<file path="src/rtl/div.sv">
// div: sequential 32-bit signed restoring divider (MIPS DIV semantics); optional DIV_ZERO_EN adds the div0 flag
module div #(
    parameter int NBITS = 32
) (
    input  logic             clk,
    input  logic             rst,
    input  logic [NBITS-1:0] a,
    input  logic [NBITS-1:0] b,
    input  logic             init,
    input  logic             stop,
    output logic [NBITS-1:0] hi,
    output logic [NBITS-1:0] lo,
    output logic             busy,
    output logic             done
`ifdef DIV_ZERO_EN
    ,
    output logic             div0
`endif
);
    typedef enum logic {IDLE, CALC} state_t;
    state_t state_q, state_d;
    logic [5:0] cnt_q, cnt_d;
    logic [NBITS-1:0] quo_q, quo_d, rem_q, rem_d, absb_q, absb_d;
    logic [NBITS-1:0] hi_q, hi_d, lo_q, lo_d;
    logic sa_q, sa_d, sb_q, sb_d, done_q, done_d;
    logic [NBITS:0] sh_rem, trial;
    logic go, accept;
    assign go = (state_q == IDLE) && init && !stop;
`ifdef DIV_ZERO_EN
    logic div0_q, div0_d, dz;
    assign dz = go && (b == '0);
    assign accept = go && !dz;
    assign div0 = div0_q;
`else
    assign accept = go;
`endif
    assign sh_rem = {rem_q, quo_q[NBITS-1]};
    assign trial = sh_rem - {1'b0, absb_q};
    assign hi = hi_q;
    assign lo = lo_q;
    assign busy = (state_q == CALC);
    assign done = done_q;
    // Next state: accept a start, iterate while the counter runs, then sign-correct and publish
    always_comb begin
        state_d = state_q;
        cnt_d = cnt_q;
        quo_d = quo_q;
        rem_d = rem_q;
        absb_d = absb_q;
        sa_d = sa_q;
        sb_d = sb_q;
        hi_d = hi_q;
        lo_d = lo_q;
        done_d = 1'b0;
`ifdef DIV_ZERO_EN
        div0_d = dz ? 1'b1 : (accept ? 1'b0 : div0_q);
        done_d = dz;
`endif
        if (accept) begin
            sa_d = a[NBITS-1];
            sb_d = b[NBITS-1];
            quo_d = a[NBITS-1] ? -a : a;
            absb_d = b[NBITS-1] ? -b : b;
            rem_d = '0;
            cnt_d = 6'd32;
            state_d = CALC;
        end else if (state_q == CALC) begin
            if (stop) begin
                state_d = IDLE;
                cnt_d = '0;
            end else if (cnt_q != '0) begin
                rem_d = trial[NBITS] ? sh_rem[NBITS-1:0] : trial[NBITS-1:0];
                quo_d = {quo_q[NBITS-2:0], ~trial[NBITS]};
                cnt_d = cnt_q - 6'd1;
            end else begin
                lo_d = (sa_q ^ sb_q) ? -quo_q : quo_q;
                hi_d = sa_q ? -rem_q : rem_q;
                done_d = 1'b1;
                state_d = IDLE;
            end
        end
    end
    // State and datapath registers, cleared asynchronously
    always_ff @(posedge clk or posedge rst) begin
        if (rst) begin
            state_q <= IDLE;
            cnt_q <= '0;
            quo_q <= '0;
            rem_q <= '0;
            absb_q <= '0;
            sa_q <= 1'b0;
            sb_q <= 1'b0;
            hi_q <= '0;
            lo_q <= '0;
            done_q <= 1'b0;
`ifdef DIV_ZERO_EN
            div0_q <= 1'b0;
`endif
        end else begin
            state_q <= state_d;
            cnt_q <= cnt_d;
            quo_q <= quo_d;
            rem_q <= rem_d;
            absb_q <= absb_d;
            sa_q <= sa_d;
            sb_q <= sb_d;
            hi_q <= hi_d;
            lo_q <= lo_d;
            done_q <= done_d;
`ifdef DIV_ZERO_EN
            div0_q <= div0_d;
`endif
        end
    end
endmodule

</file>
<file path="config.mk">
export PLATFORM = ihp-sg13g2
export DESIGN_NAME = div
export DESIGN_NICKNAME = d
export VERILOG_FILES = /design/src/rtl/div.sv
export SDC_FILE = /design/constraint.sdc
export NUM_CORES = 1
export LEC_CHECK = 0
export BUFFER_PORTS_ARGS = -buffer_cell sg13g2_buf_2
export CORE_MARGIN = 22
export CORE_UTILIZATION = 25
export DETAILED_ROUTE_END_ITERATION = 8
export PLACE_DENSITY_LB_ADDON = 0.3
export REMOVE_ABC_BUFFERS = 1
export SYNTH_ARGS = -nofsm -noshare
export SYNTH_HDL_FRONTEND = slang
export SYNTH_SLANG_ARGS = --single-unit
</file>
<file path="constraint.sdc">
create_clock -name clk -period 3.9 [get_ports clk]
set_input_delay 0.195 -clock clk [delete_from_list [all_inputs] [get_ports clk]]
set_output_delay 0.195 -clock clk [all_outputs]
set_load 0.02 [all_outputs]
</file>
==> impl_metrics.json, run 1 <==
{
  "dp_slack_ns": 1.16,
  "setup_viol": 0,
  "die_area_um2": 109000,
  "clock-root-buffer": "buf_16",
  "final_cells": 1597,
  "worst_slew_pin_slew_ns": 0.419,
  "fmax_ghz": 0.365,
  "p_total_mw": 10.0,
  "cp.arrival_ns": 2.90,
  "worst_slack_ns": 1.16,
  "violations": "max-fanout violations",
  "nNetsFinal": 1657,
  "nFillCells": 5453,
  "die_h_um": 330,
  "post-route-drc-count": 0,
  "place.gp.congestion": 0.498,
  "antenna_found_initial": 0,
  "fin_util_pct": 29.4,
  "drive_gt1_share_pct": 11.8,
  "powerDensity_nw_per_um2": 422,
  "drt_iter0_markers": 468,
  "wire_per_inst_um": 30.1,
  "maxCapViolCount": 0,
  "yosysMostFrequentCell": "o21ai_1",
  "worstPathMaxFanout": 8,
  "cts_sinks": 170,
  "first_pass_iters": 5,
  "wirelength_mm": 48.1,
  "ys_seq_area_share_pct": 40.7,
  "final_area_um2": 23800,
  "port_buffers": 133,
  "dpl.hpwl_mm": 38.2,
  "io_pins": 134,
  "period_share_pct": 70.2,
  "yosys.area.top_type": "dfrbpq_1",
  "min_period_ns": 2.74,
  "grt_setup_unrepaired": "no",
  "coreArea_um2": 81000,
  "cts_buffers": 49,
  "irDropWorstVdd_mv": 6.92,
  "ys_warn_count": 1,
  "fin_hold_ws_ns": 0.124,
  "vias": 9891,
  "setup_tns_ns": 0,
  "metal3_length_mm": 22.3,
  "ant_nets": 0,
  "ys_types": 31,
  "dp_cells": 1538,
  "synth_common_cells": "174 x o21ai_1, 170 x dfrbpq_1, 157 x nor2_1",
  "routed_via_density": 6.19,
  "grt_max_degree": 17,
  "worstPathRequired_ns": 4.06,
  "cts_buffer_depth": 3,
  "register_area_um2": 8330,
  "drt-metal2-wl_mm": 24.9,
  "crit_path_end_kind": "register",
  "postCtsSetupBuffers": 0,
  "cts_hold_buf": 0,
  "row_count": 75,
  "syn-cell-area_um2": 20500,
  "status": "finished with violations",
  "hold_viol": 0,
  "drv_fanout": 1,
  "synth_cells": 1414,
  "grt_pass1_vias": 10274,
  "avgSynthCellArea_um2": 14.5,
  "htree_levels": 5,
  "initial_core_util_pct": 25.3,
  "hp-class": "input pin to register",
  "wl_metal4_um": 929,
  "clk_pin_slew_ns": 0.02,
  "crit_path_start_kind": "register",
  "syn_to_final_growth_pct": 16.1,
  "grt-ovfl-total": 0,
  "diodes": 0,
  "cts_resized": 0,
  "drv_slew": 0,
  "finalClockSkew_ns": 0.00400,
  "yosys_register_bits": 170,
  "yosys-top-cells-area": "dfrbpq_1 41%, xnor2_1 7.7%, o21ai_1 7.7%, a21oi_1 6.1%, xor2_1 6.0%",
  "yosysTopAreaCellShare_pct": 40.7,
  "cts_tree": "built",
  "grt_use_total_pct": 5.76,
  "grt_pass1_wl_mm": 72.3,
  "die_w_um": 330,
  "slew_headroom_pct": 83.3,
  "ys.flop_type": "dfrbpq_1",
  "crit_type": "register to register",
  "tap_cells": 0,
  "p_leak_nw": 3710,
  "multi_input_area_um2": 10800,
  "rrSetupSlack_ns": 1.16,
  "dpl_cell_area_um2": 21500,
  "clock_latency_ns": 0.29
}
state kept, by name (all words and copies together), names as in the netlist:
name / count
cnt_q: 6
busy: 1
quo_q: 32
lo: 32
sb_q: 1
sa_q: 1
rem_q: 32
absb_q: 32
done: 1
hi: 32
layout make-up:
| type | count | share of cell area [%] |
|---|---|---|
| clock buffer | 49 | 9.35 |
| timing repair buffer | 250 | 8.65 |
| inverter | 51 | 1.17 |
| sequential | 170 | 35.0 |
| multi-input combinational | 1067 | 45.6 |
| clock inverter | 10 | 0.229 |
report_power, final:
group | internal, mW | total, mW | switching [mW]
logic | 1.51 | 3.54 | 2.03
clock network | 1.83 | 2.54 | 0.707
registers | 3.42 | 3.96 | 0.535
total | 6.76 | 10.0 | 3.27
path summary, 6_finish.rpt:
path,startpoint,end,cells after the start
max,rem_q[17],rem_q[4],14
min,b[30],absb_q[31],3
max reg2reg,rem_q[17],rem_q[4],14
min reg2reg,lo[28],lo[28],2
max in group asynchronous,rst,hi[21],7
min in group asynchronous,rst,hi[4],2
logic make-up (layout without fill, tap and decap cells):
family	count (synthesis)	in the layout	share of synthesized area [%]
AND/OR/NAND/NOR	499	499	21.1
flip-flops	170	170	40.7
XOR/XNOR	193	193	13.7
AO/OA/AOI/OAI	356	356	16.5
buffers and inverters	177	360	6.40
multiplexers	19	19	1.68
cells in the final DEF, fill, tap and decap left out, types with 7 or more instances in the layout:
| cell type | instances |
|---|---|
| nand2b_1 | 41 |
| nor2b_1 | 38 |
| a22oi_1 | 22 |
| o21ai_1 | 174 |
| or2_1 | 16 |
| a21o_1 | 12 |
| dfrbpq_1 | 170 |
| or3_1 | 13 |
| or4_1 | 15 |
| xor2_1 | 84 |
| nor4_1 | 7 |
| nand3_1 | 16 |
| nand4_1 | 11 |
| a21oi_1 | 137 |
| inv_1 | 61 |
| mux2_1 | 19 |
| a221oi_1 | 11 |
| nor3_1 | 29 |
| nor2_1 | 157 |
| buf_16 | 49 |
| and2_1 | 9 |
| nand2_1 | 125 |
| buf_1 | 117 |
| xnor2_1 | 109 |
| buf_2 | 133 |
per-layer routing:
layer	track usage, %	part of all wire, %
Metal3	9.76	46
Metal4	0.0514	1.9
Metal2	13.6	52
Metal5	0	0.0062
critical path, cell delays in order, from the launching register on:
cell and delay, ns:
dfrbpq_1 0.29, xor2_1 0.13, nor4_2 0.33, and3_1 0.23, nand4_1 0.12, a21oi_1 0.13
or4_1 0.14, a21o_1 0.15, mux2_1 0.16, and2_1 0.20, buf_1 0.21, buf_1 0.24
nor2_1 0.09, xnor2_1 0.10, a21oi_1 0.08
(Power assumes the default switching activity.)
==> inputs of run 2 (changes only) <==
--- a/config.mk
+++ b/config.mk
@@ -5,6 +5,7 @@
 export SDC_FILE = /design/constraint.sdc
 export NUM_CORES = 1
 export LEC_CHECK = 0
+export ABC_AREA = 1
 export BUFFER_PORTS_ARGS = -buffer_cell sg13g2_buf_2
 export CORE_MARGIN = 22
 export CORE_UTILIZATION = 25
==> constraint.sdc (replaced) <==
create_clock -name clk -period 2.2 [get_ports clk]
set_input_delay 0.11 -clock clk [delete_from_list [all_inputs] [get_ports clk]]
set_output_delay 0.11 -clock clk [all_outputs]
set_load 0.02 [all_outputs]
==> run 2 against run 1 <==
Net effect: design area rose by 15%; critical path type unchanged; via count rose by 12%; sequential share of layout area fell by 4.5 points; core utilization rose by 4.4 points; the flow finishes with violations (max-fanout violations, negative setup slack); highest routed layer is now Metal4; register-to-register slack got worse by 2.0 ns.
==> impl_metrics.json, run 2 <==
{
  "comb_power_share_pct": 39.3,
  "top_usage_layer": "Metal2",
  "cts_tree": "built",
  "grt_pass1_wl_mm": 75.5,
  "nNetsFinal": 2104,
  "switching_power_mw": 5.87,
  "seqPwrFrac_pct": 36.3,
  "grt_use_metal3_pct": 9.81,
  "drv_fanout": 1,
  "fin_util_pct": 33.8,
  "period_share_pct": 136,
  "routed_via_density": 5.41,
  "fmax_ghz": 0.333,
  "drive_gt1_share_pct": 20.0,
  "htree_levels": 5,
  "worstPathMaxFanout": 7,
  "syn_to_final_growth_pct": 34.2,
  "cts_buffers": 49,
  "die_h_um": 329,
  "cts_sinks": 170,
  "io_pins": 134,
  "wl_metal4_mm": 1.08,
  "slew_headroom_pct": 79.1,
  "grt_setup_unrepaired": "yes",
  "yosys.area_share.xor_xnor_pct": 9.14,
  "drt_iter0_markers": 452,
  "post-route-drc-count": 0,
  "dpl_cell_area_um2": 23100,
  "ys.flop_type": "dfrbpq_1",
  "min_period_ns": 3.00,
  "place.gp.congestion": 0.498,
  "use_metal2_pct": 14.5,
  "register_area_um2": 8340,
  "setup_viol": 66,
  "drt-metal2-wl_mm": 27.1,
  "tap_cells": 0,
  "crit_path_end_kind": "register",
  "most-common-layout-cells": "411 x buf_1, 200 x nor2_1, 165 x dfrbpq_1, 159 x a21oi_1, 155 x buf_2",
  "grt-ovfl-total": 0,
  "grt_use_total_pct": 5.99,
  "synth-compound-area-share_pct": 13.4,
  "yosys-top-cells-area": "dfrbpq_1 41%, nor2_1 7.4%, a21oi_1 7.4%, xnor2_1 7.1%, nand2_1 6.3%",
  "row_count": 75,
  "maxCapViolCount": 0,
  "wire_per_inst_um": 24.5,
  "use_metal4_pct": 0.178,
  "initial_core_util_pct": 25.2,
  "vias": 11051,
  "finalClockSkew_ns": 0.0269,
  "avgSynthCellArea_um2": 14.1,
  "clk_pin_slew_ns": 0.02,
  "clock_latency_ns": 0.31,
  "synth_mux_area_share_pct": 0,
  "p_clk_share_pct": 24.4,
  "setup_tns_ns": -33.57,
  "port_buffers": 133,
  "cp.arrival_ns": 3.19,
  "die_area_um2": 108000,
  "synth_simple_gate_area_share_pct": 27.8,
  "final_common_cell": "buf_1",
  "metal3_length_mm": 21.9,
  "cpMaxStageDelayCell": "dfrbpq_2",
  "diodes": 0,
  "clock-root-buffer": "buf_16",
  "crit_path_start_kind": "register",
  "grt_max_degree": 17,
  "final_area_um2": 27300,
  "dpl.hpwl_mm": 38.6,
  "nFillCells": 5398,
  "cpPeakStageDelay_ns": 0.19,
  "yosys_register_bits": 170,
  "cp_common_cell": "nand2_2",
  "synth_common_cells": "207 x nor2_1, 176 x nand2_1, 170 x dfrbpq_1",
  "drv_slew": 0,
  "yosys.area.top_type": "dfrbpq_1",
  "crit_type": "register to register",
  "wirelength_mm": 50.1,
  "p_leak_nw": 3500,
  "swShare_pct": 31.9,
  "ys_warn_count": 1,
  "powerDensity_nw_per_um2": 676,
  "synth_comb_area_leader": "simple AND/OR/NAND/NOR gates",
  "antenna_found_initial": 0,
  "cts_buffer_depth": 3,
  "worstPathRequired_ns": 2.39,
  "yosysMostFrequentCell": "nor2_1",
  "worst_slack_ns": -0.799,
  "power.internal_mw": 12.6,
  "grt_pass1_vias": 11366,
  "hold_viol": 0,
  "die_w_um": 329,
  "irDropWorstVdd_mv": 11.6,
  "worst_slew_pin_slew_ns": 0.524,
  "first_pass_iters": 5,
  "syn-cell-area_um2": 20300,
  "coreArea_um2": 80700,
  "hp-class": "input pin to register",
  "status": "finished with violations",
  "ant_nets": 0,
  "yosysTopAreaCellShare_pct": 41.0,
  "violations": "max-fanout violations, negative setup slack",
  "ys_types": 32,
  "dp_slack_ns": -0.768,
  "synth_cells": 1442,
  "multi_input_area_um2": 10400,
  "ys_seq_area_share_pct": 41.0
}
==> run 2: cell types whose count changed after synthesis, sizes merged, moves of 16 or more <==
| cell | previous run | this run |
|---|---|---|
| o21ai | 174 | 59 |
| nand2 | 125 | 239 |
| nand3 | 16 | 104 |
| nor2 | 157 | 231 |
| inv | 51 | 123 |
| xor2 | 84 | 29 |
| buf | 126 | 77 |
| a21oi | 137 | 175 |
| nor2b | 38 | 18 |
| mux2 | 19 | 0 |
| nor3 | 32 | 16 |
| or2 | 16 | 0 |
==> run 2: per-layer routing <==
layer,share of wire [%],vias to the layer above
Metal5,0,-
Metal3,44,154
Metal1,-,6017
Metal4,2.2,0
Metal2,54,4880
==> run 2: worst max-delay path: cells and delay by family (launching register included) <==
| family | cells | cell delay (ns) |
|---|---|---|
| simple gates | 38 | 2.24 |
| buf+inv | 5 | 0.41 |
| compound gates | 1 | 0.07 |
| flops | 1 | 0.19 |
==> run 2: cell type report <==
type | count | area share [%]
inverters | 123 | 2.78
flip-flops and latches | 170 | 30.6
repair buffers | 620 | 20.2
multi-input cells | 1072 | 38.1
clock buffers | 49 | 8.15
clock inverters | 10 | 0.200
==> run 2: power groups by stage <==
stage,sequential (mW),combinational (mW),clock [mW]
floorplan,6.96,3.69,0
global placement,6.70,6.48,0
detailed placement,6.71,6.55,0
CTS,6.70,7.06,4.55
global route,6.82,8.10,4.71
finish,6.69,7.24,4.51
==> run 2: repair_timing <==
item | CTS | global route
hold buffers | 21 | 13
hold endpoints to repair | 22 | 13
gates cloned | 0 | 0
setup buffers | 91 | 46
pin swaps | 6 | 49
gates resized for setup | 27 | 61
endpoints found under the setup margin | 69 | 82
==> run 2: cells by family (layout without fill, tap and decap cells) <==
group,after synthesis,count (layout)
flip-flops,170,170
AO/OA/AOI/OAI,282,282
buffers and inverters,200,802
XOR/XNOR,128,128
AND/OR/NAND/NOR,662,662
==> run 2: final timing paths <==
| path | from | to | slack (ns) | cells after the start |
|---|---|---|---|---|
| worst max-delay path | quo_q[31] | rem_q[0] | -0.80 | 44 |
| worst min-delay path | stop | cnt_q[4] | 0.06 | 4 |
| worst max register to register | quo_q[31] | rem_q[0] | -0.80 | 44 |
| worst min register to register | hi[22] | hi[22] | 0.30 | 2 |
| max in group asynchronous | rst | rem_q[19] | 1.23 | 5 |
| min in group asynchronous | rst | rem_q[10] | 0.45 | 3 |
==> run 2: stage by stage <==
step | cells | power [mW] | hold slack (ns)
after floorplan | 1365 | 10.7 | 0.214
after global placement | 1827 | 13.2 | 0.288
after detailed placement | 1828 | 13.3 | 0.290
after CTS | 1999 | 18.3 | 0.00531
after global routing | 2044 | 19.6 | -0.00173
final | 2044 | 18.4 | 0.0564
==> inputs of run 3 (changes only) <==
--- a/config.mk
+++ b/config.mk
@@ -12,6 +12,7 @@
 export DETAILED_ROUTE_END_ITERATION = 8
 export PLACE_DENSITY_LB_ADDON = 0.3
 export REMOVE_ABC_BUFFERS = 1
+export SETUP_SLACK_MARGIN = 0.05
 export SYNTH_ARGS = -nofsm -noshare
 export SYNTH_HDL_FRONTEND = slang
 export SYNTH_SLANG_ARGS = --single-unit
==> constraint.sdc (replaced) <==
create_clock -name clk -period 2.2 [get_ports clk]
set_input_delay 0.22 -clock clk [delete_from_list [all_inputs] [get_ports clk]]
set_output_delay 0.22 -clock clk [all_outputs]
set_load 0.02 [all_outputs]
==> run 3 against run 2 <==
Net effect: the flow still finishes with violations (max-fanout violations, negative setup slack); flip-flop and latch count is the same; clock power about the same; worst setup slack lost 0.16 ns; global-route usage grew 0.13 points; critical path depth decreased by 2; power increased by 3.1%; sequential power shrank 0.6%; core utilization up 0.13 points; cell count increased by 1.4%; largest cell class unchanged; highest routed layer unchanged.
==> impl_metrics.json, run 3 (synthesis gave the netlist of run 2 again) <==
{
  "status": "finished with violations",
  "violations": "max-fanout violations, negative setup slack",
  "cts_sinks": 170,
  "wirelength_mm": 51.6,
  "initial_core_util_pct": 25.2,
  "crit_path_start_kind": "register",
  "clock_latency_ns": 0.29,
  "die_area_um2": 108000,
  "period_share_pct": 144,
  "hp-class": "input pin to register",
  "register_area_um2": 8340,
  "port_buffers": 133,
  "fmax_ghz": 0.317,
  "dpl.hpwl_mm": 38.8,
  "first_pass_iters": 4,
  "final_common_cell": "buf_1",
  "most-common-layout-cells": "473 x buf_1, 199 x nor2_1, 164 x dfrbpq_1, 155 x a21oi_1, 150 x buf_2",
  "io_pins": 134,
  "setup_viol": 64,
  "dp_cells": 1839,
  "clk_pin_slew_ns": 0.02,
  "min_period_ns": 3.16,
  "post-route-drc-count": 0,
  "ant_nets": 0,
  "routed_via_density": 5.35,
  "irDropWorstVdd_mv": 14.4,
  "coreArea_um2": 80700,
  "final_area_um2": 27400,
  "worstPathMaxFanout": 3,
  "drv_fanout": 1,
  "wire_per_inst_um": 24.9,
  "drt_iter0_markers": 418,
  "final_cells": 2073,
  "slew_headroom_pct": 79.5,
  "p_leak_nw": 3490,
  "grt_setup_unrepaired": "yes",
  "maxCapViolCount": 0,
  "cpPeakStageDelay_ns": 0.19,
  "dp_slack_ns": -0.770,
  "htree_levels": 5,
  "grt_pass1_wl_mm": 77.0,
  "clock-root-buffer": "buf_16",
  "worst_slack_ns": -0.958,
  "grt_max_degree": 17,
  "cp_common_cell": "buf_1",
  "drv_slew": 0,
  "powerDensity_nw_per_um2": 694,
  "cp.arrival_ns": 3.32,
  "p_total_mw": 19.0,
  "worstPathRequired_ns": 2.37,
  "grt_use_total_pct": 6.12,
  "die_w_um": 329,
  "worst_slew_pin_slew_ns": 0.513,
  "cts_tree": "built",
  "nNetsFinal": 2133,
  "finalClockSkew_ns": 0.00710,
  "dpl_cell_area_um2": 23200,
  "syn_to_final_growth_pct": 34.7,
  "drive_gt1_share_pct": 21.1,
  "row_count": 75,
  "place.gp.congestion": 0.499,
  "grt_pass1_vias": 11512,
  "nFillCells": 5389,
  "cpMaxStageDelayCell": "dfrbpq_2",
  "cts_buffers": 49,
  "crit_type": "register to register",
  "multi_input_area_um2": 10500,
  "tap_cells": 0,
  "grt-ovfl-total": 0,
  "antenna_found_initial": 0,
  "cts_buffer_depth": 3,
  "fin_util_pct": 33.9,
  "diodes": 0,
  "hold_viol": 0,
  "crit_path_end_kind": "register",
  "vias": 11094,
  "die_h_um": 329
}
==> run 3: area by class of cell <==
class                   instances  area share [%]
repair buffers                649            20.1
inverters                     123            2.75
clock buffers                  49            8.12
clock inverters                10           0.199
multi-input cells            1072            38.4
flip-flops and latches        170            30.5
==> run 3: what timing repair did <==
item | 4_1_cts | 5_1_grt
setup buffers | 128 | 65
pin swaps | 7 | 43
endpoints found under the setup margin | 71 | 95
gates cloned | 0 | 0
hold buffers | 0 | 0
gates resized for setup | 20 | 89
==> run 3: layer usage <==
layer   wire (µm)  global-route usage [%]
Metal2      28200                    15.1
Metal3      21800                    9.61
Metal4       1600                   0.380
Metal5          0                       0
==> run 3: final timing paths <==
check	start	to	slack [ns]	depth (start not counted)
min in group asynchronous	rst	hi[3]	0.25	2
max in group asynchronous	rst	lo[11]	1.29	6
worst max-delay path	rem_q[0]	rem_q[10]	-0.96	42
worst max register to register	rem_q[0]	rem_q[10]	-0.96	42
worst min-delay path	b[22]	absb_q[22]	0.14	3
worst min register to register	hi[21]	hi[21]	0.30	2
==> run 3: stage by stage <==
step	hold WS [ns]	TNS (ns)
after floorplan	0.276	-477.13
after global placement	0.289	-37.89
after detailed placement	0.292	-39.72
after CTS	0.0911	-30.13
after global routing	0.120	-54.21
final	0.145	-34.69
==> run 3: where the power goes <==
group / internal (mW) / total [mW] / switching, mW
combinational: 3.62 / 7.87 / 4.25
sequential: 6.03 / 6.65 / 0.621
clock: 3.24 / 4.50 / 1.25
total: 12.9 / 19.0 / 6.12
==> run 3: worst max-delay path: cells and delay by family, from the launching register on <==
family / cells / cell delay (ns)
flops: 1 / 0.19
buf+inv: 26 / 1.78
simple gates: 13 / 0.87
compound gates: 3 / 0.19
